This design was run with modified .lib files in place of the original ASAP7 PDK's. Gate delays, capacitances and power were changed (see the excerpt below), so these are not the results of the original ASAP7. The PDK's .lef, .gds and wire RC files are unchanged.

[src/rtl/vfu_mask_router_if.sv]
// Bus bundle between the lane's functional units, the mask unit and vfu_mask_router.
// slave  : the router's view (mask beats and operands in, per-FU heads and the registered operand out).
// master : the surrounding lane's view of the same signals.
interface vfu_mask_router_if #(
  parameter int unsigned NrFUs     = 2,
  parameter int unsigned DataWidth = 64
);
  localparam int unsigned MaskW  = DataWidth / 8;
  localparam int unsigned FuIdxW = (NrFUs > 1) ? $clog2(NrFUs) : 1;

  // Mask unit -> FUs
  logic [MaskW-1:0]        mask_i;
  logic [FuIdxW-1:0]       mask_fu_i;
  logic                    mask_valid_i;
  logic                    mask_ready_o;
  logic [NrFUs*MaskW-1:0]  fu_mask_o;
  logic [NrFUs-1:0]        fu_mask_valid_o;
  logic [NrFUs-1:0]        fu_mask_ready_i;

  // FUs -> mask unit
  logic [NrFUs*DataWidth-1:0] fu_mask_operand_i;
  logic [NrFUs-1:0]           fu_mask_operand_valid_i;
  logic [NrFUs-1:0]           fu_mask_operand_ready_o;
  logic [FuIdxW-1:0]          mask_operand_fu_i;
  logic [DataWidth-1:0]       mask_operand_o;
  logic [FuIdxW-1:0]          mask_operand_fu_o;
  logic                       mask_operand_valid_o;
  logic                       mask_operand_ready_i;

  // Status
  logic [NrFUs-1:0]        fu_mask_expected_i;
  logic                    mask_expected_o;
  logic                    illegal_fu_o;

  modport slave (
    input  mask_i, mask_fu_i, mask_valid_i, fu_mask_ready_i,
           fu_mask_operand_i, fu_mask_operand_valid_i, mask_operand_fu_i,
           mask_operand_ready_i, fu_mask_expected_i,
    output mask_ready_o, fu_mask_o, fu_mask_valid_o, fu_mask_operand_ready_o,
           mask_operand_o, mask_operand_fu_o, mask_operand_valid_o,
           mask_expected_o, illegal_fu_o
  );

  modport master (
    output mask_i, mask_fu_i, mask_valid_i, fu_mask_ready_i,
           fu_mask_operand_i, fu_mask_operand_valid_i, mask_operand_fu_i,
           mask_operand_ready_i, fu_mask_expected_i,
    input  mask_ready_o, fu_mask_o, fu_mask_valid_o, fu_mask_operand_ready_o,
           mask_operand_o, mask_operand_fu_o, mask_operand_valid_o,
           mask_expected_o, illegal_fu_o
  );
endinterface

[src/rtl/vfu_mask_router.sv]
// Routes mask beats from the mask unit into one FIFO per functional unit, and
// registers the operand of the FU selected by the mask unit through a one-entry stage.
// Ports:
//   clk_i   : clock, rising edge
//   rst_i   : asynchronous active-high reset
//   flush_i : synchronous clear of all FIFOs and the operand stage
//   bus     : vfu_mask_router_if.slave (mask beats, per-FU heads, operand stream, status)
module vfu_mask_router #(
  parameter int unsigned NrFUs          = 2,
  parameter int unsigned MaskQueueDepth = 2,
  parameter int unsigned DataWidth      = 64
) (
  input  logic                 clk_i,
  input  logic                 rst_i,
  input  logic                 flush_i,
  vfu_mask_router_if.slave     bus
);
  localparam int unsigned MaskW  = DataWidth / 8;
  localparam int unsigned FuIdxW = (NrFUs > 1) ? $clog2(NrFUs) : 1;
  localparam int unsigned PtrW   = $clog2(MaskQueueDepth);
  localparam int unsigned CntW   = PtrW + 1;

  typedef logic [MaskW-1:0] mask_beat_t;

  mask_beat_t      mem_q    [NrFUs][MaskQueueDepth];
  mask_beat_t      mem_d    [NrFUs][MaskQueueDepth];
  logic [PtrW-1:0] wr_ptr_q [NrFUs];
  logic [PtrW-1:0] wr_ptr_d [NrFUs];
  logic [PtrW-1:0] rd_ptr_q [NrFUs];
  logic [PtrW-1:0] rd_ptr_d [NrFUs];
  logic [CntW-1:0] cnt_q    [NrFUs];
  logic [CntW-1:0] cnt_d    [NrFUs];

  logic [NrFUs-1:0] full, not_empty, push, pop;
  logic             mask_legal, dest_full, mask_ready, mask_accept;
  logic             illegal_q, illegal_d;

  logic [DataWidth-1:0] op_data_q, op_data_d;
  logic [FuIdxW-1:0]    op_fu_q, op_fu_d;
  logic                 op_valid_q, op_valid_d;
  logic                 op_load, op_sel_legal, op_sel_valid, op_hs;
  logic [DataWidth-1:0] op_sel_data;

  // FIFO status and ingress decode; ready deliberately ignores a same-cycle pop
  always_comb begin
    full        = '0;
    not_empty   = '0;
    dest_full   = 1'b0;
    push        = '0;
    pop         = '0;
    mask_legal  = 32'(bus.mask_fu_i) < NrFUs;
    for (int unsigned f = 0; f < NrFUs; f++) begin
      full[f]      = cnt_q[f] == CntW'(MaskQueueDepth);
      not_empty[f] = cnt_q[f] != CntW'(0);
      if (FuIdxW'(f) == bus.mask_fu_i) dest_full = full[f];
    end
    mask_ready  = !flush_i && (!mask_legal || !dest_full);
    mask_accept = bus.mask_valid_i && mask_ready;
    for (int unsigned f = 0; f < NrFUs; f++) begin
      push[f] = mask_accept && mask_legal && (FuIdxW'(f) == bus.mask_fu_i);
      pop[f]  = not_empty[f] && bus.fu_mask_ready_i[f];
    end
    // Out-of-range beats are swallowed and reported one cycle later
    illegal_d = mask_accept && !mask_legal;
  end

  // Per-FU FIFO next state: pointers wrap naturally since depth is a power of two
  always_comb begin
    mem_d    = mem_q;
    wr_ptr_d = wr_ptr_q;
    rd_ptr_d = rd_ptr_q;
    cnt_d    = cnt_q;
    for (int unsigned f = 0; f < NrFUs; f++) begin
      if (flush_i) begin
        wr_ptr_d[f] = '0;
        rd_ptr_d[f] = '0;
        cnt_d[f]    = '0;
      end else begin
        if (push[f]) begin
          mem_d[f][wr_ptr_q[f]] = bus.mask_i;
          wr_ptr_d[f]           = wr_ptr_q[f] + PtrW'(1);
        end
        if (pop[f]) rd_ptr_d[f] = rd_ptr_q[f] + PtrW'(1);
        case ({push[f], pop[f]})
          2'b10:   cnt_d[f] = cnt_q[f] + CntW'(1);
          2'b01:   cnt_d[f] = cnt_q[f] - CntW'(1);
          default: cnt_d[f] = cnt_q[f];
        endcase
      end
    end
  end

  // Operand stage: select the FU the mask unit waits on and load when the stage can accept
  always_comb begin
    op_data_d    = op_data_q;
    op_fu_d      = op_fu_q;
    op_valid_d   = op_valid_q;
    op_sel_valid = 1'b0;
    op_sel_data  = '0;
    op_load      = op_valid_q ? bus.mask_operand_ready_i : 1'b1;
    op_sel_legal = 32'(bus.mask_operand_fu_i) < NrFUs;
    for (int unsigned f = 0; f < NrFUs; f++) begin
      if (FuIdxW'(f) == bus.mask_operand_fu_i) begin
        op_sel_valid = bus.fu_mask_operand_valid_i[f];
        op_sel_data  = bus.fu_mask_operand_i[f*DataWidth +: DataWidth];
      end
    end
    // Held low while in reset so no FU sees a consume that the stage will not keep
    op_hs = op_load && op_sel_valid && op_sel_legal && !flush_i && !rst_i;
    if (flush_i) begin
      op_valid_d = 1'b0;
    end else if (op_hs) begin
      op_data_d  = op_sel_data;
      op_fu_d    = bus.mask_operand_fu_i;
      op_valid_d = 1'b1;
    end else if (op_valid_q && bus.mask_operand_ready_i) begin
      op_valid_d = 1'b0;
    end
  end

  // Output drive
  always_comb begin
    bus.fu_mask_o               = '0;
    bus.fu_mask_operand_ready_o = '0;
    for (int unsigned f = 0; f < NrFUs; f++) begin
      bus.fu_mask_o[f*MaskW +: MaskW] = mem_q[f][rd_ptr_q[f]];
      bus.fu_mask_operand_ready_o[f]  = op_hs && (FuIdxW'(f) == bus.mask_operand_fu_i);
    end
    bus.fu_mask_valid_o      = not_empty;
    bus.mask_ready_o         = mask_ready;
    bus.mask_operand_o       = op_data_q;
    bus.mask_operand_fu_o    = op_fu_q;
    bus.mask_operand_valid_o = op_valid_q;
    bus.illegal_fu_o         = illegal_q;
    // Pending beats still count as expected mask traffic for the spill register
    bus.mask_expected_o      = (|bus.fu_mask_expected_i) || (|not_empty);
  end

  // State registers
  always_ff @(posedge clk_i or posedge rst_i) begin
    if (rst_i) begin
      for (int unsigned f = 0; f < NrFUs; f++) begin
        for (int unsigned e = 0; e < MaskQueueDepth; e++) mem_q[f][e] <= '0;
        wr_ptr_q[f] <= '0;
        rd_ptr_q[f] <= '0;
        cnt_q[f]    <= '0;
      end
      illegal_q  <= 1'b0;
      op_data_q  <= '0;
      op_fu_q    <= '0;
      op_valid_q <= 1'b0;
    end else begin
      mem_q      <= mem_d;
      wr_ptr_q   <= wr_ptr_d;
      rd_ptr_q   <= rd_ptr_d;
      cnt_q      <= cnt_d;
      illegal_q  <= illegal_d;
      op_data_q  <= op_data_d;
      op_fu_q    <= op_fu_d;
      op_valid_q <= op_valid_d;
    end
  end
endmodule
[src/flat_wrapper.sv]
// flat-port wrapper written by rule: the top's interface ports become plain ports
module vfu_mask_router_flat 
#(
  parameter int unsigned NrFUs          = 2,
  parameter int unsigned MaskQueueDepth = 2,
  parameter int unsigned DataWidth      = 64
)
  (clk_i, rst_i, flush_i, bus_mask_i, bus_mask_fu_i, bus_mask_valid_i, bus_fu_mask_ready_i, bus_fu_mask_operand_i, bus_fu_mask_operand_valid_i, bus_mask_operand_fu_i, bus_mask_operand_ready_i, bus_fu_mask_expected_i, bus_mask_ready_o, bus_fu_mask_o, bus_fu_mask_valid_o, bus_fu_mask_operand_ready_o, bus_mask_operand_o, bus_mask_operand_fu_o, bus_mask_operand_valid_o, bus_mask_expected_o, bus_illegal_fu_o);
  vfu_mask_router_if #(.NrFUs(NrFUs), .DataWidth(DataWidth)) bus_i ();
  input  logic clk_i;
  input  logic rst_i;
  input  logic flush_i;
  input wire logic [$bits(bus_i.mask_i)-1:0] bus_mask_i;
  input wire logic [$bits(bus_i.mask_fu_i)-1:0] bus_mask_fu_i;
  input wire logic [$bits(bus_i.mask_valid_i)-1:0] bus_mask_valid_i;
  input wire logic [$bits(bus_i.fu_mask_ready_i)-1:0] bus_fu_mask_ready_i;
  input wire logic [$bits(bus_i.fu_mask_operand_i)-1:0] bus_fu_mask_operand_i;
  input wire logic [$bits(bus_i.fu_mask_operand_valid_i)-1:0] bus_fu_mask_operand_valid_i;
  input wire logic [$bits(bus_i.mask_operand_fu_i)-1:0] bus_mask_operand_fu_i;
  input wire logic [$bits(bus_i.mask_operand_ready_i)-1:0] bus_mask_operand_ready_i;
  input wire logic [$bits(bus_i.fu_mask_expected_i)-1:0] bus_fu_mask_expected_i;
  output wire logic [$bits(bus_i.mask_ready_o)-1:0] bus_mask_ready_o;
  output wire logic [$bits(bus_i.fu_mask_o)-1:0] bus_fu_mask_o;
  output wire logic [$bits(bus_i.fu_mask_valid_o)-1:0] bus_fu_mask_valid_o;
  output wire logic [$bits(bus_i.fu_mask_operand_ready_o)-1:0] bus_fu_mask_operand_ready_o;
  output wire logic [$bits(bus_i.mask_operand_o)-1:0] bus_mask_operand_o;
  output wire logic [$bits(bus_i.mask_operand_fu_o)-1:0] bus_mask_operand_fu_o;
  output wire logic [$bits(bus_i.mask_operand_valid_o)-1:0] bus_mask_operand_valid_o;
  output wire logic [$bits(bus_i.mask_expected_o)-1:0] bus_mask_expected_o;
  output wire logic [$bits(bus_i.illegal_fu_o)-1:0] bus_illegal_fu_o;
  assign bus_i.mask_i = bus_mask_i;
  assign bus_i.mask_fu_i = bus_mask_fu_i;
  assign bus_i.mask_valid_i = bus_mask_valid_i;
  assign bus_i.fu_mask_ready_i = bus_fu_mask_ready_i;
  assign bus_i.fu_mask_operand_i = bus_fu_mask_operand_i;
  assign bus_i.fu_mask_operand_valid_i = bus_fu_mask_operand_valid_i;
  assign bus_i.mask_operand_fu_i = bus_mask_operand_fu_i;
  assign bus_i.mask_operand_ready_i = bus_mask_operand_ready_i;
  assign bus_i.fu_mask_expected_i = bus_fu_mask_expected_i;
  assign bus_mask_ready_o = bus_i.mask_ready_o;
  assign bus_fu_mask_o = bus_i.fu_mask_o;
  assign bus_fu_mask_valid_o = bus_i.fu_mask_valid_o;
  assign bus_fu_mask_operand_ready_o = bus_i.fu_mask_operand_ready_o;
  assign bus_mask_operand_o = bus_i.mask_operand_o;
  assign bus_mask_operand_fu_o = bus_i.mask_operand_fu_o;
  assign bus_mask_operand_valid_o = bus_i.mask_operand_valid_o;
  assign bus_mask_expected_o = bus_i.mask_expected_o;
  assign bus_illegal_fu_o = bus_i.illegal_fu_o;
  vfu_mask_router #(.NrFUs(NrFUs), .MaskQueueDepth(MaskQueueDepth), .DataWidth(DataWidth)) u_core (.clk_i(clk_i), .rst_i(rst_i), .flush_i(flush_i), .bus(bus_i));
endmodule
[config.mk]
export PLATFORM = asap7
export DESIGN_NAME = vfu_mask_router_flat
export DESIGN_NICKNAME = d
export VERILOG_FILES = /design/src/rtl/vfu_mask_router_if.sv /design/src/rtl/vfu_mask_router.sv /design/src/flat_wrapper.sv
export SDC_FILE = /design/constraint.sdc
export NUM_CORES = 1
export LEC_CHECK = 0
export ABC_CLOCK_PERIOD_IN_PS = 440
export BC_NLDM_LIB_FILES = /design/modified/asap7sc7p5t_AO_RVT_FF_nldm_211120.lib /design/modified/asap7sc7p5t_INVBUF_RVT_FF_nldm_220122.lib /design/modified/asap7sc7p5t_OA_RVT_FF_nldm_211120.lib /design/modified/asap7sc7p5t_SIMPLE_RVT_FF_nldm_211120.lib /design/modified/asap7sc7p5t_SEQ_RVT_FF_nldm_220123.lib
export BUFFER_PORTS_ARGS = -buffer_cell BUFx2_ASAP7_75t_R
export CAP_MARGIN = 20
export CORE_MARGIN = 1
export CORE_UTILIZATION = 30
export CORNER = BC
export DETAILED_ROUTE_END_ITERATION = 12
export GPL_TIMING_DRIVEN = 0
export PLACE_DENSITY = 0.6
export SLEW_MARGIN = 15
export SYNTH_ARGS = -nofsm -noshare
export SYNTH_HDL_FRONTEND = slang
export SYNTH_SLANG_ARGS = --single-unit
[constraint.sdc]
# times in ps, capacitances in fF
create_clock -name clk_i -period 440 [get_ports clk_i]
set_input_delay 22 -clock clk_i [delete_from_list [all_inputs] [get_ports clk_i]]
set_output_delay 22 -clock clk_i [all_outputs]
set_load 1 [all_outputs]
[asap7_excerpts/config.mk]
# Excerpt of asap7/config.mk
# The design's config.mk overrides what is set with ?=.
export DONT_USE_CELLS          = *x1p*_ASAP7* *xp*_ASAP7*
export DONT_USE_CELLS          += SDF* ICG*
export IO_PLACER_H             ?= M4
export IO_PLACER_V             ?= M5
export MIN_ROUTING_LAYER       ?= M2
export MIN_CLK_ROUTING_LAYER   ?= M4
export MAX_ROUTING_LAYER       ?= M7
[asap7_excerpts/tech.lef]
# Excerpt of asap7/lef/asap7_tech_1x_201209.lef
LAYER M2
  TYPE ROUTING ;
  DIRECTION HORIZONTAL ;
  WIDTH 0.018 ;
  PITCH 0.045 0.036 ;
END M2
LAYER M3
  TYPE ROUTING ;
  DIRECTION VERTICAL ;
  PITCH 0.036 ;
  WIDTH 0.018 ;
END M3
LAYER M4
  TYPE ROUTING ;
  DIRECTION HORIZONTAL ;
  PITCH 0.048 ;
  WIDTH 0.024 ;
END M4
LAYER M5
  TYPE ROUTING ;
  DIRECTION VERTICAL ;
  PITCH 0.048 ;
  WIDTH 0.024 ;
END M5
LAYER M6
  TYPE ROUTING ;
  DIRECTION HORIZONTAL ;
  PITCH 0.064 ;
  WIDTH 0.032 ;
END M6
LAYER M7
  TYPE ROUTING ;
  DIRECTION VERTICAL ;
  PITCH 0.064 ;
  WIDTH 0.032 ;
  TYPE ROUTING ;
  DIRECTION VERTICAL ;
END M7
# Excerpt of asap7/lef/asap7sc7p5t_28_R_1x_220121a.lef
SITE asap7sc7p5t
  CLASS CORE ;
  SIZE 0.054 BY 0.270 ;
END asap7sc7p5t
[asap7_excerpts/setRC.tcl]
# Excerpt of asap7/setRC.tcl
# kohm/um and fF/um, for estimates until the routed wires are extracted.
set_layer_rc -layer M2 -resistance 4.62311E-02 -capacitance 1.84542E-01
set_layer_rc -layer M3 -resistance 3.63251E-02 -capacitance 1.53955E-01
set_layer_rc -layer M4 -resistance 2.03083E-02 -capacitance 1.89434E-01
set_layer_rc -layer M5 -resistance 1.93005E-02 -capacitance 1.71593E-01
set_layer_rc -layer M6 -resistance 1.18619E-02 -capacitance 1.76146E-01
set_layer_rc -layer M7 -resistance 1.25311E-02 -capacitance 1.47030E-01
set_wire_rc -signal -resistance 3.23151E-02 -capacitance 1.73323E-01
set_wire_rc -clock -resistance 5.13971E-02 -capacitance 1.44549E-01
[asap7_excerpts/modified/cells.lib]
/* Modified .lib (not the original ASAP7 values) */
/* An excerpt, not the whole library; the values are the modified ones that the flow read. Cells:
   for some kinds of gate, the type with the most instances after synthesis (run 1). Some cells of
   the worst setup path after layout (run 1) are included. Some of that path's arcs have their delay
   table, with only the index points near the path's slews and loads. Where several tables fit an
   arc's edges, the slowest sets its delay; tables that set no delay on this path are left out. The
   other tables are samples, cut to their first index points. All files have the units and
   conditions of the first. Other cells, attributes and tables are omitted. */
/* /design/modified/asap7sc7p5t_AO_RVT_FF_nldm_211120.lib (modified) */
library (asap7sc7p5t_AO_RVT_FF_nldm_211120) {
  delay_model : table_lookup;
  capacitive_load_unit (1,ff);
  leakage_power_unit : "1pW";
  time_unit : "1ps";
  voltage_unit : "1V";
  nom_voltage : 0.77;
  lu_table_template (delay_template_7x7_x1) {
    variable_1 : input_net_transition;
    variable_2 : total_output_net_capacitance;
  }
  power_lut_template (power_template_7x7_x1) {
    variable_1 : input_transition_time;
    variable_2 : total_output_net_capacitance;
  }
  cell (AO21x1_ASAP7_75t_R) {
    area : 0.08748;
    leakage_power () {
      value : 103.339;
    }
    pin (Y) {
      direction : output;
      function : "(A1 * A2) + (B)";
      timing () {
        related_pin : "A1";
        timing_sense : positive_unate;
        timing_type : combinational;
        cell_rise (delay_template_7x7_x1) {
          index_1 ("5, 10, 20");
          index_2 ("0.72, 1.44, 2.88");
          values ( \
            "11.198, 13.2638, 16.9639", \
            "11.9953, 14.0645, 17.7597", \
            "13.3155, 15.4225, 19.157" \
          );
        }
      }
      internal_power () {
        related_pin : "B";
        when : "(!A1 * !A2)";
        rise_power (power_template_7x7_x1) {
          index_1 ("5, 10");
          index_2 ("0.72, 1.44, 2.88");
          values ( \
            "0.155704, 0.163029, 0.169381", \
            "0.148228, 0.154255, 0.16083" \
          );
        }
      }
    }
    pin (A1) {
      direction : input;
      capacitance : 0.713009;
    }
    pin (A2) {
      direction : input;
      capacitance : 0.729299;
    }
    pin (B) {
      direction : input;
      capacitance : 0.729632;
    }
  }
}
/* /design/modified/asap7sc7p5t_INVBUF_RVT_FF_nldm_220122.lib (modified) */
library (asap7sc7p5t_INVBUF_RVT_FF_nldm_211120) {
  lu_table_template (delay_template_7x7_x1) {
    variable_1 : input_net_transition;
    variable_2 : total_output_net_capacitance;
  }
  cell (BUFx16f_ASAP7_75t_R) {
    area : 0.32076;
    pin (Y) {
      direction : output;
      function : "A";
      timing () {
        related_pin : "A";
        timing_sense : positive_unate;
        timing_type : combinational;
        cell_fall (delay_template_7x7_x1) {
          index_1 ("40, 80, 160");
          index_2 ("11.52, 23.04, 46.08, 92.16");
          values ( \
            "17.065, 18.8683, 21.915, 27.4472", \
            "21.8901, 23.808, 26.9539, 32.573", \
            "28.6284, 30.6711, 34.0059, 39.7456" \
          );
        }
      }
    }
    pin (A) {
      direction : input;
      capacitance : 2.62348;
    }
  }
  cell (BUFx2_ASAP7_75t_R) {
    area : 0.0729;
    leakage_power () {
      value : 119.161;
    }
    pin (Y) {
      direction : output;
      function : "A";
    }
    pin (A) {
      direction : input;
      capacitance : 0.582812;
    }
  }
  cell (BUFx3_ASAP7_75t_R) {
    area : 0.08748;
    pin (Y) {
      direction : output;
      function : "A";
      timing () {
        related_pin : "A";
        timing_sense : positive_unate;
        timing_type : combinational;
        cell_fall (delay_template_7x7_x1) {
          index_1 ("5, 10");
          index_2 ("5.76, 11.52");
          values ( \
            "11.0564, 14.2709", \
            "12.134, 15.3497" \
          );
        }
      }
    }
    pin (A) {
      direction : input;
      capacitance : 0.700448;
    }
  }
  cell (BUFx6f_ASAP7_75t_R) {
    area : 0.1458;
    pin (Y) {
      direction : output;
      function : "A";
      timing () {
        related_pin : "A";
        timing_sense : positive_unate;
        timing_type : combinational;
        cell_fall (delay_template_7x7_x1) {
          index_1 ("5, 10, 20, 40");
          index_2 ("5.76, 11.52");
          values ( \
            "8.90631, 10.7426", \
            "10.0393, 11.8892", \
            "12.1167, 13.9327", \
            "15.1353, 17.0354" \
          );
        }
      }
    }
    pin (A) {
      direction : input;
      capacitance : 1.34649;
    }
  }
  cell (INVx1_ASAP7_75t_R) {
    area : 0.04374;
    leakage_power () {
      value : 37.5086;
    }
    pin (Y) {
      direction : output;
      function : "!A";
    }
    pin (A) {
      direction : input;
      capacitance : 0.840971;
    }
  }
  cell (INVx3_ASAP7_75t_R) {
    area : 0.0729;
    pin (Y) {
      direction : output;
      function : "!A";
      timing () {
        related_pin : "A";
        timing_sense : negative_unate;
        timing_type : combinational;
        cell_fall (delay_template_7x7_x1) {
          index_1 ("5, 10");
          index_2 ("46.08, 92.16");
          values ( \
            "34.0428, 65.4698", \
            "35.4775, 66.8414" \
          );
        }
      }
    }
    pin (A) {
      direction : input;
      capacitance : 2.41012;
    }
  }
}
/* /design/modified/asap7sc7p5t_OA_RVT_FF_nldm_211120.lib (modified) */
library (asap7sc7p5t_OA_RVT_FF_nldm_211120) {
  lu_table_template (delay_template_7x7_x1) {
    variable_1 : input_net_transition;
    variable_2 : total_output_net_capacitance;
  }
  power_lut_template (power_template_7x7_x1) {
    variable_1 : input_transition_time;
    variable_2 : total_output_net_capacitance;
  }
  cell (OA211x2_ASAP7_75t_R) {
    area : 0.11664;
    pin (Y) {
      direction : output;
      function : "(A1 * B * C) + (A2 * B * C)";
      timing () {
        related_pin : "B";
        timing_sense : positive_unate;
        timing_type : combinational;
        when : "(A1 * A2 * C)";
        cell_fall (delay_template_7x7_x1) {
          index_1 ("40, 80");
          index_2 ("1.44, 2.88, 5.76");
          values ( \
            "34.6353, 37.2834, 41.5427", \
            "45.2753, 48.1278, 52.5954" \
          );
        }
      }
    }
    pin (A1) {
      direction : input;
      capacitance : 0.470814;
    }
    pin (A2) {
      direction : input;
      capacitance : 0.496265;
    }
    pin (B) {
      direction : input;
      capacitance : 0.380205;
    }
    pin (C) {
      direction : input;
      capacitance : 0.389117;
    }
  }
  cell (OA21x2_ASAP7_75t_R) {
    area : 0.10206;
    leakage_power () {
      value : 157.463;
    }
    pin (Y) {
      direction : output;
      function : "(A1 * B) + (A2 * B)";
      internal_power () {
        related_pin : "B";
        when : "(!A1 * A2)";
        rise_power (power_template_7x7_x1) {
          index_1 ("5, 10, 20");
          index_2 ("1.44, 2.88");
          values ( \
            "0.30954, 0.323865", \
            "0.301129, 0.314503", \
            "0.294349, 0.303919" \
          );
        }
      }
    }
    pin (A1) {
      direction : input;
      capacitance : 0.537971;
    }
    pin (A2) {
      direction : input;
      capacitance : 0.564186;
    }
    pin (B) {
      direction : input;
      capacitance : 0.553599;
    }
  }
}
/* /design/modified/asap7sc7p5t_SIMPLE_RVT_FF_nldm_211120.lib (modified) */
library (asap7sc7p5t_SIMPLE_RVT_FF_nldm_250407) {
  lu_table_template (delay_template_7x7) {
    variable_1 : input_net_transition;
    variable_2 : total_output_net_capacitance;
  }
  cell (AND2x2_ASAP7_75t_R) {
    area : 0.08748;
    cell_leakage_power : 199.229;
    leakage_power () {
      value : 199.229;
    }
    pin (Y) {
      direction : output;
      function : "(A * B)";
      timing () {
        related_pin : "A";
        timing_sense : positive_unate;
        timing_type : combinational;
        cell_fall (delay_template_7x7) {
          index_1 ("5, 10, 20, 40");
          index_2 ("1.44, 2.88, 5.76");
          values ( \
            "11.0917, 12.7838, 15.6602", \
            "12.3673, 14.0596, 16.9394", \
            "14.8618, 16.5548, 19.4378", \
            "18.8112, 20.5789, 23.5247" \
          );
        }
      }
    }
    pin (A) {
      direction : input;
      capacitance : 0.588148;
    }
    pin (B) {
      direction : input;
      capacitance : 0.600091;
    }
  }
  cell (NAND2x1_ASAP7_75t_R) {
    area : 0.08748;
    cell_leakage_power : 125.599;
    leakage_power () {
      value : 125.599;
    }
    pin (Y) {
      direction : output;
      function : "(!A) + (!B)";
      timing () {
        related_pin : "A";
        timing_sense : negative_unate;
        timing_type : combinational;
        cell_rise (delay_template_7x7) {
          index_1 ("5, 10");
          index_2 ("0.72, 1.44");
          values ( \
            "5.81621, 7.3179", \
            "7.04549, 8.55615" \
          );
        }
      }
    }
    pin (A) {
      direction : input;
      capacitance : 0.938713;
    }
    pin (B) {
      direction : input;
      capacitance : 0.940078;
    }
  }
  cell (NOR3x1_ASAP7_75t_R) {
    area : 0.16038;
    cell_leakage_power : 80.4879;
    leakage_power () {
      value : 80.4879;
    }
    pin (Y) {
      direction : output;
      function : "(!A * !B * !C)";
      timing () {
        related_pin : "A";
        timing_sense : negative_unate;
        timing_type : combinational;
        cell_rise (delay_template_7x7) {
          index_1 ("5, 10");
          index_2 ("0.72, 1.44, 2.88");
          values ( \
            "6.09066, 7.96459, 11.5672", \
            "7.32767, 9.22671, 12.8394" \
          );
        }
      }
    }
    pin (A) {
      direction : input;
      capacitance : 1.52134;
    }
    pin (B) {
      direction : input;
      capacitance : 1.48028;
    }
    pin (C) {
      direction : input;
      capacitance : 1.43863;
    }
  }
  cell (OR4x1_ASAP7_75t_R) {
    area : 0.10206;
    cell_leakage_power : 120.873;
    leakage_power () {
      value : 120.873;
    }
    pin (Y) {
      direction : output;
      function : "(A) + (B) + (C) + (D)";
      timing () {
        related_pin : "A";
        timing_sense : positive_unate;
        timing_type : combinational;
        cell_rise (delay_template_7x7) {
          index_1 ("5, 10, 20");
          index_2 ("0.72, 1.44");
          values ( \
            "6.7463, 8.13923", \
            "7.71023, 9.10483", \
            "9.03897, 10.4614" \
          );
        }
      }
    }
    pin (A) {
      direction : input;
      capacitance : 0.788316;
    }
    pin (B) {
      direction : input;
      capacitance : 0.736374;
    }
    pin (C) {
      direction : input;
      capacitance : 0.734801;
    }
    pin (D) {
      direction : input;
      capacitance : 0.756532;
    }
  }
  cell (TIEHIx1_ASAP7_75t_R) {
    area : 0.04374;
    cell_leakage_power : 1.09835;
    leakage_power () {
      value : 1.09835;
    }
    pin (H) {
      direction : output;
      function : "1";
    }
  }
}
/* /design/modified/asap7sc7p5t_SEQ_RVT_FF_nldm_220123.lib (modified) */
library (asap7sc7p5t_SEQ_RVT_FF_nldm_220123) {
  lu_table_template (delay_template_7x7) {
    variable_1 : input_net_transition;
    variable_2 : total_output_net_capacitance;
  }
  power_lut_template (passive_power_template_7x1) {
    variable_1 : input_transition_time;
  }
  cell (DFFASRHQNx1_ASAP7_75t_R) {
    area : 0.37908;
    leakage_power () {
      value : 257.406;
    }
    pin (QN) {
      direction : output;
      function : "IQN";
      timing () {
        related_pin : "CLK";
        timing_sense : non_unate;
        timing_type : rising_edge;
        cell_rise (delay_template_7x7) {
          index_1 ("5, 10, 20");
          index_2 ("0.72, 1.44, 2.88");
          values ( \
            "19.2108, 21.0474, 24.0788", \
            "19.9987, 21.8405, 24.8734", \
            "21.4067, 23.2488, 26.2814" \
          );
        }
      }
    }
    pin (CLK) {
      direction : input;
      capacitance : 0.618877;
      internal_power () {
        when : "(!D * !RESETN * !SETN * !QN)";
        rise_power (passive_power_template_7x1) {
          index_1 ("5, 10, 20");
          values ( \
            "0.424815, 0.418668, 0.412714" \
          );
        }
      }
    }
    pin (D) {
      direction : input;
      capacitance : 0.766818;
    }
    pin (RESETN) {
      direction : input;
      capacitance : 0.987578;
    }
    pin (SETN) {
      direction : input;
      capacitance : 1.43229;
    }
    ff (IQN,IQNN) {
      clear : "!SETN";
      clocked_on : "CLK";
      next_state : "!D";
      preset : "!RESETN";
    }
  }
}
# results with the modified .lib
The excerpt's cells in the synthesized netlist (run 1)
instances and area
  cell              count  area of all instances (um^2)
  AO21x1            134    11.722
  DFFASRHQNx1       106    40.182
  OA21x2            101    10.308
  INVx1             101    4.418
  AND2x2            72     6.299
  BUFx2             37     2.697
  NAND2x1           22     1.925
  OR4x1             13     1.327
  BUFx6f            8      1.166
  BUFx3             5      0.437
  OA211x2           2      0.233
  NOR3x1            1      0.160
  TIEHIx1           1      0.044
  other types (12)  69     7.713
  all cells         672    88.632

Worst setup path after layout (run 1), arc by arc
Extracted parasitics: loads include the wires, and delays are computed at the effective capacitance, not at the whole load.

launch
  path kind = input to output
  input arrival = 22.0 ps

arc by arc
  cell     arc   edge in and out  input wire delay (ps)  input slew (ps)  output load (fF)  cell delay (ps)  output arrival (ps)
  BUFx2    A->Y  rise->rise       0.0                    0.1              2.57              8.7              30.8
  INVx3    A->Y  rise->fall       0.2                    7.3              46.20             17.0             47.9
  BUFx16f  A->Y  fall->fall       15.3                   91.6             32.22             22.8             86.1
  OA211x2  B->Y  fall->fall       15.1                   48.9             1.47              37.0             138.2
  BUFx6f   A->Y  fall->fall       0.1                    10.7             9.30              10.4             148.7
  BUFx3    A->Y  fall->fall       0.9                    9.1              9.65              13.3             162.9
  AND2x2   A->Y  fall->fall       0.9                    14.4             0.64              12.5             176.3
  BUFx2    A->Y  fall->fall       0.0                    4.0              2.36              9.5              185.8

at the end point
  arrival = 186.5 ps
  required time = 418.0 ps
  setup slack = 231.5 ps

# results with the modified .lib
==> results by group, run 1 <==
Logic synthesis
  – Syn Inst Count: 672
  – Post-synthesis compound-gate area fraction: 28.9%
  – Synth unique cells: 25
  – Xor and xnor area share after synthesis: 0%
  – Most common cell in the netlist: AO21x1
  – Cell Area, Synth: 88.6 sq um
  – Ys flop type: DFFASRHQNx1
  – Register bit total from synthesis: 106
  – Async SR Flop Fraction: 100%
  – Cell taking the most area after synthesis: DFFASRHQNx1
  – Top cells by area, synth: DFFASRHQNx1 (45%), AO21x1 (13%), OA21x2 (12%)
  – Largest family of logic cells by synthesized area: compound AO/OA/AOI/OAI gates
  – Post-synth top cells: AO21x1 (134), DFFASRHQNx1 (106), INVx1 (101), OA21x2 (101), AND2x2 (72)
  – Sequential share of the synthesized area: 45.3%
  – Ys Warns: 1
  – Area share of fa/ha/maj cells after synthesis: 0%
  – Synth Area per Inst: 0.132 sq um
  – Top cell type's share of synthesized area: 45.3%
  – Simple-gate portion of the synthesized area: 14.9%

Cells and area
  – Register area: 40.2 sq um
  – Fin util: 40.1%
  – Final nets: 1175
  – Ant. Diodes: 0
  – Layout Area Growth over Synthesis: 31.9%
  – Fraction of layout cells with a size suffix above 1: 47.4%
  – Fillers: 1564
  – Multi-input logic area: 38.8 sq um

Drt
  – Via density: 6.19
  – DRC: 0
  – WL final: 2350 um
  – WL M2: 897 um
  – Drt wl/cell: 2.03 um
  – Via count: 7163
  – Iter 0 DRT Violations: 147
  – Highest routed metal layer: M5
  – M3 wire len: 1030 um
  – Antenna Violating Nets Remaining: 0
  – 1st-pass router iterations: 4
  – M4 wire length: 294 um

STA
  – Final Hold Viols: 0
  – Setup ws final: 232 ps
  – Clk_skew: 2.64 ps
  – RSZ-0062 raised after global routing: false
  – Max Freq: 4800 MHz
  – Fin Hold WS: 5.10 ps
  – Slew Viols, Final: 0
  – Worst slew margin: 60.5%
  – Worst-Margin Slew: 126 ps
  – Period utilization: 47.4%
  – Setup violations, final: 0
  – Minimum clock period: 208 ps

Critical path
  – WS Path Type: in2out
  – Data arrival time of the worst path: 186 ps
  – CP required: 418 ps
  – CP endpoint kind: primary output
  – Setup crit start kind: input port
  – Worst Path Max Fanout: 38

Pwr
  – Pint: 970 uW
  – Power per cell area: 11600 nW/um^2
  – Leak pwr: 85.8 nW
  – Reg power frac: 42.9%
  – Clock group share of total power: 18.2%
  – Net Sw Power: 390 uW
  – Logic pwr share: 38.8%
  – Sw Share: 28.7%
  – Tot Pwr: 1.36 mW
  – VDD IR max: 0.00328 V

Global route
  – Global-route wire length before repair: 3610 um
  – GR Overflow Total: 0
  – GRT Total Usage: 7.81%
  – Largest net degree at the start of global routing: 45
  – Vias in the first global route: 6867

CTS
  – H-tree levels: 3
  – Cts bufs inserted: 9
  – Root Driver: BUFx4
  – Clk pin slew, worst setup/hold paths: 19 ps
  – Num Clock Sinks: 106
  – Maximum clock path buffer count: 2
  – Skew-Pair Late Insertion Delay: 35 ps
  – CTS tree: built
  – Post-CTS Setup Repair Bufs: 0

Floorplanning
  – Die Ht: 19.2 um
  – Standard-cell rows: 63
  – Initial core utilization: 30.4%
  – I/O pin total: 238
  – Width of the die: 19.2 um
  – Die ar.: 368 sq um
  – Core outline area: 291 sq um

Flow run
  – Max-Cap Viols: 0

Placement
  – Number of port buffers: 234
  – Dpl ws: 241 ps
  – GP Congestion: 0.549
  – DP HPWL: 1870 um

Min path
  – Min-delay worst type: in2async

Status
  – Status: complete, no violations
## path summary, 6_finish.rpt
kind                                     startpoint                               to  slack, ps  cells after the start
setup / recovery                              rst_i   bus_fu_mask_operand_ready_o[0]        232                      8
hold / removal                                rst_i     u_core.bus.mask_operand_o[3]          5                      2
setup reg to reg                    u_core.cnt_q[1]                  u_core.mem_q[6]        314                      5
hold reg to reg                    u_core.mem_q[29]                 u_core.mem_q[29]         23                      1
max in group asynchronous                     rst_i                  u_core.cnt_q[1]        349                      4
min in group clk_i         bus_mask_operand_ready_i  u_core.bus.mask_operand_valid_o          9                      3
## critical path, cell delays in order
cell and delay (ps):
BUFx2 9, INVx3 17, BUFx16f 23, OA211x2 37, BUFx6f 10, BUFx3 13, AND2x2 13, BUFx2 9
## layout make-up
cell class              count  share of cell area [%]
multi-input cells         409                    33.2
tie cells                 107                    4.00
inverters                 102                    3.88
clock buffers              12                    1.12
clock inverters             4                   0.686
flip-flops and latches    106                    34.4
well taps                 126                    3.14
plain buffers              53                    4.35
repair buffers            238                    15.3
## power by group through the flow
| stage | clock [mW] | sequential, mW | combinational, mW |
|---|---|---|---|
| detailed placement | 0 | 0.596 | 0.530 |
| finish | 0.248 | 0.584 | 0.528 |
| global placement | 0 | 0.601 | 0.526 |
| global route | 0.262 | 0.588 | 0.553 |
| floorplan | 0 | 0.597 | 0.372 |
| CTS | 0.252 | 0.585 | 0.532 |
## cell families after synthesis
logic type	Yosys count
simple gates	145
compound gates	264
flops	106
other cells	2
buf+inv	155
## layer usage
metal | up-vias | GRT usage [%]
M4 | 118 | 4.62
M1 | 2803 | -
M7 | - | 0
M3 | 457 | 14.2
M2 | 3785 | 17.1
M6 | 0 | 0
M5 | 0 | 2.77
## metrics by stage
stage	setup TNS [ps]	std cells	instance area, sq um
after CTS	0	1156	117
after global routing	0	1157	117
after detailed placement	0	1139	115
after floorplan	0	777	93.2
after global placement	-4345	1137	114
final	0	1157	117
## state kept, by name (all words and copies together), names as in the netlist
register / flops
u_core.bus.mask_operand_fu_o: 1
u_core.bus.mask_operand_o: 64
u_core.bus.mask_operand_valid_o: 1
u_core.cnt_q: 4
u_core.mem_q: 32
u_core.rd_ptr_q: 2
u_core.wr_ptr_q: 2
## cell usage in the layout, fill, tap and decap left out, types with 3 or more instances in the layout
cell | Yosys | routed
BUFx4 | 0 | 10
BUFx6f | 8 | 10
BUFx2 | 37 | 273
OR3x1 | 11 | 11
BUFx12f | 3 | 3
DFFASRHQNx1 | 106 | 106
AOI21x1 | 23 | 23
OR4x1 | 13 | 13
AND4x1 | 8 | 8
AND2x2 | 72 | 72
NAND2x1 | 22 | 22
BUFx3 | 5 | 5
AND3x1 | 14 | 14
TIEHIx1 | 1 | 106
INVx1 | 101 | 100
AO21x1 | 134 | 134
OA21x2 | 101 | 101
## what timing repair did
item / CTS / global route
resized for setup: 0 / 0
endpoints found under the hold margin: 3 / 1
hold buffers: 1 / 1
Power figures use the tool's default switching activity.
==> run 2: changes to the inputs <==
--- a/config.mk
+++ b/config.mk
@@ -5,7 +5,7 @@
 export SDC_FILE = /design/constraint.sdc
 export NUM_CORES = 1
 export LEC_CHECK = 0
-export ABC_CLOCK_PERIOD_IN_PS = 440
+export ABC_CLOCK_PERIOD_IN_PS = 169
 export BC_NLDM_LIB_FILES = /design/modified/asap7sc7p5t_AO_RVT_FF_nldm_211120.lib /design/modified/asap7sc7p5t_INVBUF_RVT_FF_nldm_220122.lib /design/modified/asap7sc7p5t_OA_RVT_FF_nldm_211120.lib /design/modified/asap7sc7p5t_SIMPLE_RVT_FF_nldm_211120.lib /design/modified/asap7sc7p5t_SEQ_RVT_FF_nldm_220123.lib
 export BUFFER_PORTS_ARGS = -buffer_cell BUFx2_ASAP7_75t_R
 export CAP_MARGIN = 20
@@ -14,7 +14,7 @@
 export CORNER = BC
 export DETAILED_ROUTE_END_ITERATION = 12
 export GPL_TIMING_DRIVEN = 0
-export PLACE_DENSITY = 0.6
+export PLACE_DENSITY = 0.62
 export SLEW_MARGIN = 15
 export SYNTH_ARGS = -nofsm -noshare
 export SYNTH_HDL_FRONTEND = slang
==> constraint.sdc (replaced) <==
# times in ps, capacitances in fF
create_clock -name clk_i -period 169 [get_ports clk_i]
set_input_delay 8.45 -clock clk_i [delete_from_list [all_inputs] [get_ports clk_i]]
set_output_delay 8.45 -clock clk_i [all_outputs]
set_load 1 [all_outputs]
# results with the modified .lib
==> run 2 against run 1 <==
The run now ends with hold timing unresolved. Count of clock-buffer cells in the layout is 3 lower. Total power rose to 2.6 times the previous value. Clock power rose to 2.6 times the previous value. Register-to-register slack got worse by 270 ps. Worst setup slack got worse by 220 ps. Design area increased by 5.0%. Flip-flop and latch count unchanged. Critical path depth did not move. Sequential power rose to 2.6 times the previous value. Routed wire length rose by 3.2%. Worst hold slack got worse by 5.4 ps. Critical path type unchanged. Critical endpoint is now bus_fu_mask_operand_ready_o[1].
==> results by group, run 2 (synthesis results as in run 1) <==
Drt
  – WL M2: 854 um
  – M3 wire len: 1110 um
  – Drt wl/cell: 1.95 um
  – M4 wire length: 347 um
  – Via count: 7599
  – Iter 0 DRT Violations: 176
  – DRC: 0
  – Via density: 6.13
  – 1st-pass router iterations: 3
  – WL final: 2420 um
  – Antenna Violating Nets Remaining: 0

Floorplanning
  – Width of the die: 19.2 um
  – Standard-cell rows: 63
  – Core outline area: 291 sq um
  – Initial core utilization: 30.4%
  – Die ar.: 368 sq um
  – Die Ht: 19.2 um
  – I/O pin total: 238

Cells and area
  – Final nets: 1257
  – Max reg flops: 64
  – Layout Area Growth over Synthesis: 38.5%
  – Fin util: 42.2%
  – Commonest non-fill, non-tap cells in the layout: BUFx2 (354), AO21x1 (134), DFFASRHQNx1 (106), TIEHIx1 (106), OA21x2 (101)
  – Ant. Diodes: 0
  – Final Cell Area: 123 sq um
  – Commonest non-fill, non-tap cell in the layout: BUFx2
  – Fin cells: 1239
  – Fraction of layout cells with a size suffix above 1: 51.3%

Placement
  – Placed cell areas: 114 sq um
  – Dpl ws: -41.9 ps
  – GP Congestion: 0.554
  – Number of port buffers: 234
  – Placed Cells: 1137
  – DP HPWL: 1820 um

STA
  – Worst-Margin Slew: 93.7 ps
  – Final Hold Viols: 4
  – Setup ws final: 9.81 ps
  – RSZ-0062 raised after global routing: false
  – Fin Hold WS: -0.293 ps
  – Slew Viols, Final: 0
  – Setup violations, final: 0
  – Worst slew margin: 70.7%
  – Minimum clock period: 159 ps
  – Max Freq: 6280 MHz
  – Period utilization: 94.2%
  – Clk_skew: 3.40 ps

Pwr
  – Logic pwr share: 39.7%
  – Leak pwr: 90.3 nW
  – Net Sw Power: 1.06 mW
  – VDD IR max: 0.00851 V
  – Reg power frac: 42.5%
  – Power per cell area: 29100 nW/um^2
  – Pint: 2.52 mW
  – Sw Share: 29.7%
  – Clock group share of total power: 17.8%

Critical path
  – WS Path Type: in2out
  – Data arrival time of the worst path: 151 ps
  – CP required: 161 ps
  – Reg2reg setup slack: 43 ps
  – CP endpoint kind: primary output
  – Worst Path Max Fanout: 49
  – Setup crit start kind: input port

CTS
  – Skew-Pair Late Insertion Delay: 35 ps
  – CTS tree: built
  – Clk pin slew, worst setup/hold paths: 18 ps
  – H-tree levels: 3
  – Root Driver: BUFx4
  – Cts bufs inserted: 9
  – Num Clock Sinks: 106
  – Maximum clock path buffer count: 2

Flow run
  – Max-Cap Viols: 0

Min path
  – Min-delay worst type: in2async

Status
  – Violated checks: hold timing
  – Status: finished, violations left

Global route
  – Global-route wire length before repair: 3690 um
  – Vias in the first global route: 7331
  – GRT Total Usage: 7.94%
  – GR Overflow Total: 0
  – Largest net degree at the start of global routing: 99
[run 2: changes by cell type in the layout (fill, tap and decap cells not counted), moves of 2 or more]
cell / previous run / this run
BUFx4f: 0 / 2
CKINVDCx5p33: 2 / 0
BUFx16f: 2 / 0
BUFx2: 273 / 354
INVx5: 0 / 2
BUFx6f: 10 / 8
[run 2: path summary, 6_finish.rpt]
kind,startpoint,cells past startpoint,to
min in group clk_i,bus_fu_mask_operand_i[63],3,u_core.bus.mask_operand_o[63]
max,rst_i,8,bus_fu_mask_operand_ready_o[1]
min,rst_i,3,u_core.bus.mask_operand_o[6]
max in group asynchronous,rst_i,4,u_core.mem_q[4]
max reg2reg,u_core.cnt_q[1],5,u_core.mem_q[4]
min reg2reg,u_core.mem_q[30],1,u_core.mem_q[30]
[run 2: power groups by stage]
| stage | logic, mW | clock network, mW | registers (mW) |
|---|---|---|---|
| finish | 1.42 | 0.637 | 1.52 |
| global route | 1.48 | 0.671 | 1.53 |
| CTS | 1.42 | 0.649 | 1.52 |
| detailed placement | 1.37 | 0 | 1.55 |
| global placement | 1.37 | 0 | 1.55 |
| floorplan | 0.969 | 0 | 1.54 |
[run 2: area by class of cell]
cell class	count	area, sq um
buffer	53	5.12
clock buffer	9	0.919
clock inverter	7	1.09
fill	1550	168
inverter	102	4.90
multi-input combinational	409	38.8
sequential	106	40.2
tap	126	3.67
tie	107	4.68
timing repair buffer	319	23.3
timing repair inverter	1	0.117
[run 2: through the flow]
| stage | TNS (ps) | power, mW |
|---|---|---|
| 6_report | 0 | 3.58 |
| 3_3_place_gp | -2474 | 2.92 |
| 5_1_grt | 0 | 3.68 |
| 2_1_floorplan | 0 | 2.51 |
| 3_5_place_dp | -2671 | 2.92 |
| 4_1_cts | 0 | 3.59 |
[run 2: worst max-delay path, stage by stage]
cell        delay (ps)
BUFx2                7
BUFx4f              15
CKINVDCx16           8
OA211x2             44
BUFx6f              10
BUFx12f              9
AND2x2              12
BUFx2                9
[run 2: routing by layer]
layer	global-route usage, %	vias to the layer above
M1	-	2967
M2	16.6	4012
M3	15.1	488
M4	5.20	130
M5	2.31	2
M6	0	0
M7	0	-
[run 2: timing repair]
action | CTS | global route
hold buffers | 79 | 5
endpoints found under the hold margin | 91 | 33
endpoints found under the setup margin | 66 | 68
gates cloned | 0 | 1
setup buffers | 0 | 1
pin swaps | 1 | 1
resized for setup | 9 | 4
